File: config.mk
export PLATFORM = ihp-sg13g2
export DESIGN_NAME = fir_sample_line
export DESIGN_NICKNAME = d
export VERILOG_FILES = /design/src/rtl/fir_sample_line.sv
export SDC_FILE = /design/constraint.sdc
export NUM_CORES = 2
export LEC_CHECK = 0
export BUFFER_PORTS_ARGS = -buffer_cell sg13g2_buf_4
export CORE_ASPECT_RATIO = 0.75
export CORE_MARGIN = 20
export CORE_UTILIZATION = 25
export DETAILED_ROUTE_END_ITERATION = 8
export PLACE_DENSITY = 0.46
export SYNTH_ARGS = -nofsm -noshare
export SYNTH_HDL_FRONTEND = slang
export SYNTH_SLANG_ARGS = --single-unit
export TNS_END_PERCENT = 20
File: constraint.sdc
create_clock -name clk -period 1.9 [get_ports clk]
set_input_delay 0.38 -clock clk [delete_from_list [all_inputs] [get_ports clk]]
set_output_delay 0.38 -clock clk [all_outputs]
set_load 0.005 [all_outputs]
File: src/rtl/fir_sample_line.sv
// Multi-channel circular sample history for the FIR MAC sequencer.
// Valid/ready sample ingress, 1-cycle registered tap reads, flush FSM to zero history.
module fir_sample_line #(
    parameter int DATA_W   = 16,
    parameter int TAPS     = 64,
    parameter int CHANNELS = 2,
    parameter int ADDR_W   = $clog2(TAPS),
    parameter int CH_W     = ($clog2(CHANNELS) > 0 ? $clog2(CHANNELS) : 1)
) (
    input  logic              clk,
    input  logic              reset,
    input  logic              in_valid,
    output logic              in_ready,
    input  logic [CH_W-1:0]   in_ch,
    input  logic [DATA_W-1:0] data_in,
    input  logic              flush_req,
    input  logic              rd_en,
    input  logic [CH_W-1:0]   rd_ch,
    input  logic [ADDR_W-1:0] rd_addr,
    output logic [DATA_W-1:0] rd_data,
    output logic              rd_valid,
    output logic [CHANNELS-1:0] primed,
    output logic              ch_err
);

    typedef enum logic {FLUSH, RUN} state_t;

    localparam logic [ADDR_W:0]   FULL = (ADDR_W+1)'(TAPS);
    localparam logic [ADDR_W-1:0] LAST = ADDR_W'(TAPS-1);

    state_t state, state_next;
    logic [ADDR_W-1:0] fc;
    logic [ADDR_W-1:0] wp      [CHANNELS];
    logic [ADDR_W:0]   fill    [CHANNELS];
    logic [ADDR_W:0]   fill_nx [CHANNELS];
    logic [DATA_W-1:0] mem     [CHANNELS][TAPS];

    logic              in_ch_ok;
    logic              rd_ch_ok;
    logic              wr_ok;
    logic              flush_start;
    logic [ADDR_W-1:0] wr_addr;
    logic [ADDR_W-1:0] rd_phys;

    assign in_ready    = (state == RUN);
    assign in_ch_ok    = int'(in_ch) < CHANNELS;
    assign rd_ch_ok    = int'(rd_ch) < CHANNELS;
    assign wr_ok       = in_valid && in_ready && in_ch_ok;
    assign flush_start = (state == RUN) && flush_req;
    // Pointers are only looked up for in-range channels.
    assign wr_addr     = in_ch_ok ? wp[in_ch] - 1'b1 : '0;
    assign rd_phys     = rd_ch_ok ? wp[rd_ch] + rd_addr : '0;

    always_comb begin
        state_next = state;
        case (state)
            FLUSH:   if (fc == LAST) state_next = RUN;
            RUN:     if (flush_req)  state_next = FLUSH;
            default: state_next = FLUSH;
        endcase
    end

    always_ff @(posedge clk) begin
        if (reset) begin
            state <= FLUSH;
            fc    <= '0;
        end else begin
            state <= state_next;
            // fc rests at zero in RUN so every flush starts from word 0.
            fc    <= (state == FLUSH) ? fc + 1'b1 : '0;
        end
    end

    // Flush entry clears the fill count even if a sample lands in the same cycle.
    always_comb begin
        for (int c = 0; c < CHANNELS; c++) begin
            fill_nx[c] = fill[c];
            if (flush_start)
                fill_nx[c] = '0;
            else if (wr_ok && int'(in_ch) == c && fill[c] != FULL)
                fill_nx[c] = fill[c] + 1'b1;
        end
    end

    always_ff @(posedge clk) begin
        if (reset) begin
            for (int c = 0; c < CHANNELS; c++) begin
                wp[c]   <= '0;
                fill[c] <= '0;
            end
            primed <= '0;
            ch_err <= 1'b0;
        end else begin
            for (int c = 0; c < CHANNELS; c++) begin
                if (wr_ok && int'(in_ch) == c)
                    wp[c] <= wr_addr;
                fill[c]   <= fill_nx[c];
                primed[c] <= (fill_nx[c] == FULL);
            end
            ch_err <= in_valid && in_ready && !in_ch_ok;
        end
    end

    always_ff @(posedge clk) begin
        if (!reset) begin
            if (state == FLUSH) begin
                for (int c = 0; c < CHANNELS; c++)
                    mem[c][fc] <= '0;
            end else if (wr_ok) begin
                mem[in_ch][wr_addr] <= data_in;
            end
        end
    end

    // Reads sample the old pointer and old contents, so a same-cycle write is not visible.
    always_ff @(posedge clk) begin
        if (reset) begin
            rd_data  <= '0;
            rd_valid <= 1'b0;
        end else if (state == RUN && rd_en) begin
            rd_valid <= 1'b1;
            rd_data  <= rd_ch_ok ? mem[rd_ch][rd_phys] : '0;
        end else begin
            rd_valid <= 1'b0;
        end
    end

endmodule

==> results.md <==
- Synth area leaders: dfrbpq_1 51%, o21ai_1 9.5%, mux2_1 8.8%
- GP Congestion: 0.477
- Leak Pwr: 35700 nW
- Main flop type after synthesis: dfrbpq_1
- GR Util All Layers: 0.0805
- First-pass GRT wire length: 778 mm
- Placed Area: 232000 sq um
- FF+latch area: 103000 sq um
- Worst r2r src: wp[0][1]
- CP Capture Type: flip-flop
- Post-route cell area: 255000 sq um
- Clock Skew: 34.2 ps
- Multi-input gate area: 79900 sq um
- Yosys reg bits: 2100
- First-pass DRT Iterations: 5
- Num CTS Buffers: 336
- CP Cell Sequence: buf_4 > buf_1 > buf_2 > buf_1 > mux2_1 > and2_1 > mux2_1 > nor3_2 > buf_8 > buf_4 > nand4_1 > buf_4 > buf_2 > nor3_2 > buf_2 > nor4_1
- PwrDens: 430 nW/um^2
- Post-layout util: 0.320
- Slowest stage cell, crit path: nand4_1
- Starting Density: 0.251
- Routed length on Metal4: 6.77 mm
- Fmax: 435 MHz
- Slowest stage delay, CP: 260 ps
- Hold Startpoint: rd_en
- Final setup fails: 2057
- N_taps: 0
- Metal2 wire length: 248 mm
- Period utilization: 1.21
- Final HPWL DP: 450 mm
- Worst-Margin Slew: 566 ps
- Reg2reg setup slack: -320 ps
- Largest net degree at the start of global routing: 9
- Std-Cell Core Area: 797000 sq um
- Fillers: 51.0k
- Die Area: 875000 sq um
- Yosys top cell area share: 0.514
- H-tree Lvls: 6
- Max layer used: Metal5
- Mean Syn Cell Area: 19.6 sq um
- Min Tclk post-route: 2300 ps
- Delay-heaviest family, CP: buffers and inverters
- Mapped Area: 200000 sq um
- Worst skew pair latency: 490 ps
- Count leader, synth: dfrbpq_1
- Post-synth cell types: 40
- Hold EP: rd_data[10]
- Setup repair after global routing missed its margin: true
- R2R Path End: rd_data[1]
- Vias: 82.7k
- Chip width: 1.07 mm
- Status: finished, violations left
- Share of cells above drive strength 1: 0.168
- Longest Clk Path Bufs: 4
- # IOs: 50
- NumNets Final: 14.0k
- HP Class: primary input to flip-flop
- Failing checks: fanout limit, setup timing
- Worst path depth: 16
- Reg clk slew, reported paths: 30 ps
- Worst setup SP type: primary input
- Synthesis-to-layout area growth: 27.4%
- Max-slew headroom: 0.774
- Register area share after synthesis: 0.514
- CTS tree: done
- Max-fanout violation count: 1
- Synth warn: 1
- Initial antenna violation count: 12
- Die height: 815 microns
- Slew Limit Fails: 0
- Worst-path fanout max: 6
- Final hold vios: 0
- Antenna Nets Post-Route: 0
- Worst vdd ir: 0.0177 V
- Register-to-Register Path Depth: 16
- Overflow after GRT: 0
- WL/cell: 40.8 microns
- Syn Inst Count: 10.2k
- Clock Sinks: 2100
- Kind of critical path: primary input to flip-flop
- Max-cap violations: 0
- Post-route setup TNS: -292070 ps
- Buffers and inverters on the worst path: 9
- Port-buffer cells: 48
- Routed wl Metal3: 315 mm
- Via-to-Cell Ratio: 5.91
- CP required: 2260 ps
- Arr. time, crit path: 2660 ps
- Drt drc: 0
- Top post-synthesis cells by count: 2100 x dfrbpq_1, 2093 x o21ai_1, 1673 x nand2_1
- Drt initial violations: 3563
- WL final: 571 mm
- Root Buffer: buf_16
- Setup ws final: -400 ps
- Floorplan row count: 204
- Vias in the first global route: 86.9k
- Hold path depth: 4
- Synth area leader: dfrbpq_1
==> tightest hold or removal path: stages <==
cell      delay [ps]
buf_4             80
and2_1           110
o21ai_1          100
a221oi_1          40
==> worst max-delay path by stage <==
stage	slack, ps	from	to
after floorplan	-90	rd_ch	rd_data[10]
after CTS	-390	wp[1][0]	rd_data[3]
after detailed placement	-1060	rd_ch	rd_data[15]
after global routing	-480	wp[1][0]	rd_data[3]
final	-400	rd_ch	rd_data[1]
after global placement	-1110	rd_ch	rd_data[15]
==> final cells by class <==
| class | instances | area share |
|---|---|---|
| Antenna cell | 10 | 0.000213 |
| Clock buffer | 385 | 0.0685 |
| Clock inverter | 1 | 0.0000427 |
| Inverter | 31 | 0.000676 |
| Multi-Input combinational cell | 6768 | 0.313 |
| Sequential cell | 2100 | 0.403 |
| Tie cell | 2101 | 0.0598 |
| Timing Repair Buffer | 2605 | 0.154 |
==> per-layer routing <==
| metal | vias to the layer above | global-route usage |
|---|---|---|
| Metal5 | - | 0.000686 |
| Metal1 | 43300 | - |
| Metal2 | 38600 | 0.154 |
| Metal3 | 835 | 0.165 |
| Metal4 | 22 | 0.000119 |
==> what timing repair did <==
action | 4_1_cts | 5_1_grt
gates cloned | 0 | 0
hold buffers | 17 | 0
gates resized for setup | 146 | 395
hold endpoints to repair | 36 | 0
setup buffers | 37 | 77
pin swaps | 21 | 69
endpoints found under the setup margin | 2063 | 2065
==> flip-flops by register name, summed over array words and instances (netlist names) <==
signal / count
primed: 2
in_ready: 1
rd_data: 16
wp: 12
mem: 2048
rd_valid: 1
fill: 14
fc: 6
==> cell usage in the layout (no fill, tap or decap), types with 5 or more instances in the layout <==
master	n
inv_1	29
xor2_1	13
nor2b_1	11
buf_8	698
and2_1	22
nand2_1	1573
dfrbpq_1	2096
a21oi_1	24
nor4_2	7
buf_4	422
xnor2_1	24
and2_2	11
nand2_2	135
nand2b_1	35
mux4_1	337
mux2_1	917
nor4_1	18
mux2_2	56
dlygate4sd3_1	17
tiehi	2100
nor3_2	32
nand3b_1	483
buf_2	453
a21o_1	5
nand4_1	5
nor3_1	18
o21ai_1	2093
or2_1	37
buf_16	516
buf_1	884
antennanp	10
nor2_1	66
a221oi_1	5
nand3_1	811
nor2b_2	14
==> metrics by stage <==
stage	hold WS, ps	total power, mW	std cells	setup slack, ps
2_1_floorplan	264	63.2	12300	-92.8
3_3_place_gp	275	65.0	13500	-1110
3_5_place_dp	279	65.0	13500	-1060
4_1_cts	1.11	110	13900	-388
5_1_grt	57.9	112	14000	-476
6_report	254	110	14000	-400
==> where the power goes <==
part           internal (mW)  switching [mW]  total [mW]
clock network           29.4            15.4        44.9
registers               60.0          0.0222        60.0
logic                   2.22            2.61        4.83
==> kinds of logic (layout without fill, tap and decap cells) <==
| logic type | count (synthesis) | count (layout) | synth area share |
|---|---|---|---|
| and+or+nand+nor | 3289 | 3289 | 0.143 |
| AOI/OAI and AO/OA | 2132 | 2132 | 0.0970 |
| DFF | 2100 | 2100 | 0.514 |
| buffers and inverters | 1358 | 3022 | 0.0907 |
| muxes | 1310 | 1310 | 0.152 |
| xor gates and xnor gates | 37 | 37 | 0.00268 |
| other | 2 | 2111 | 0.0000725 |
Power figures use the tool's default switching activity.
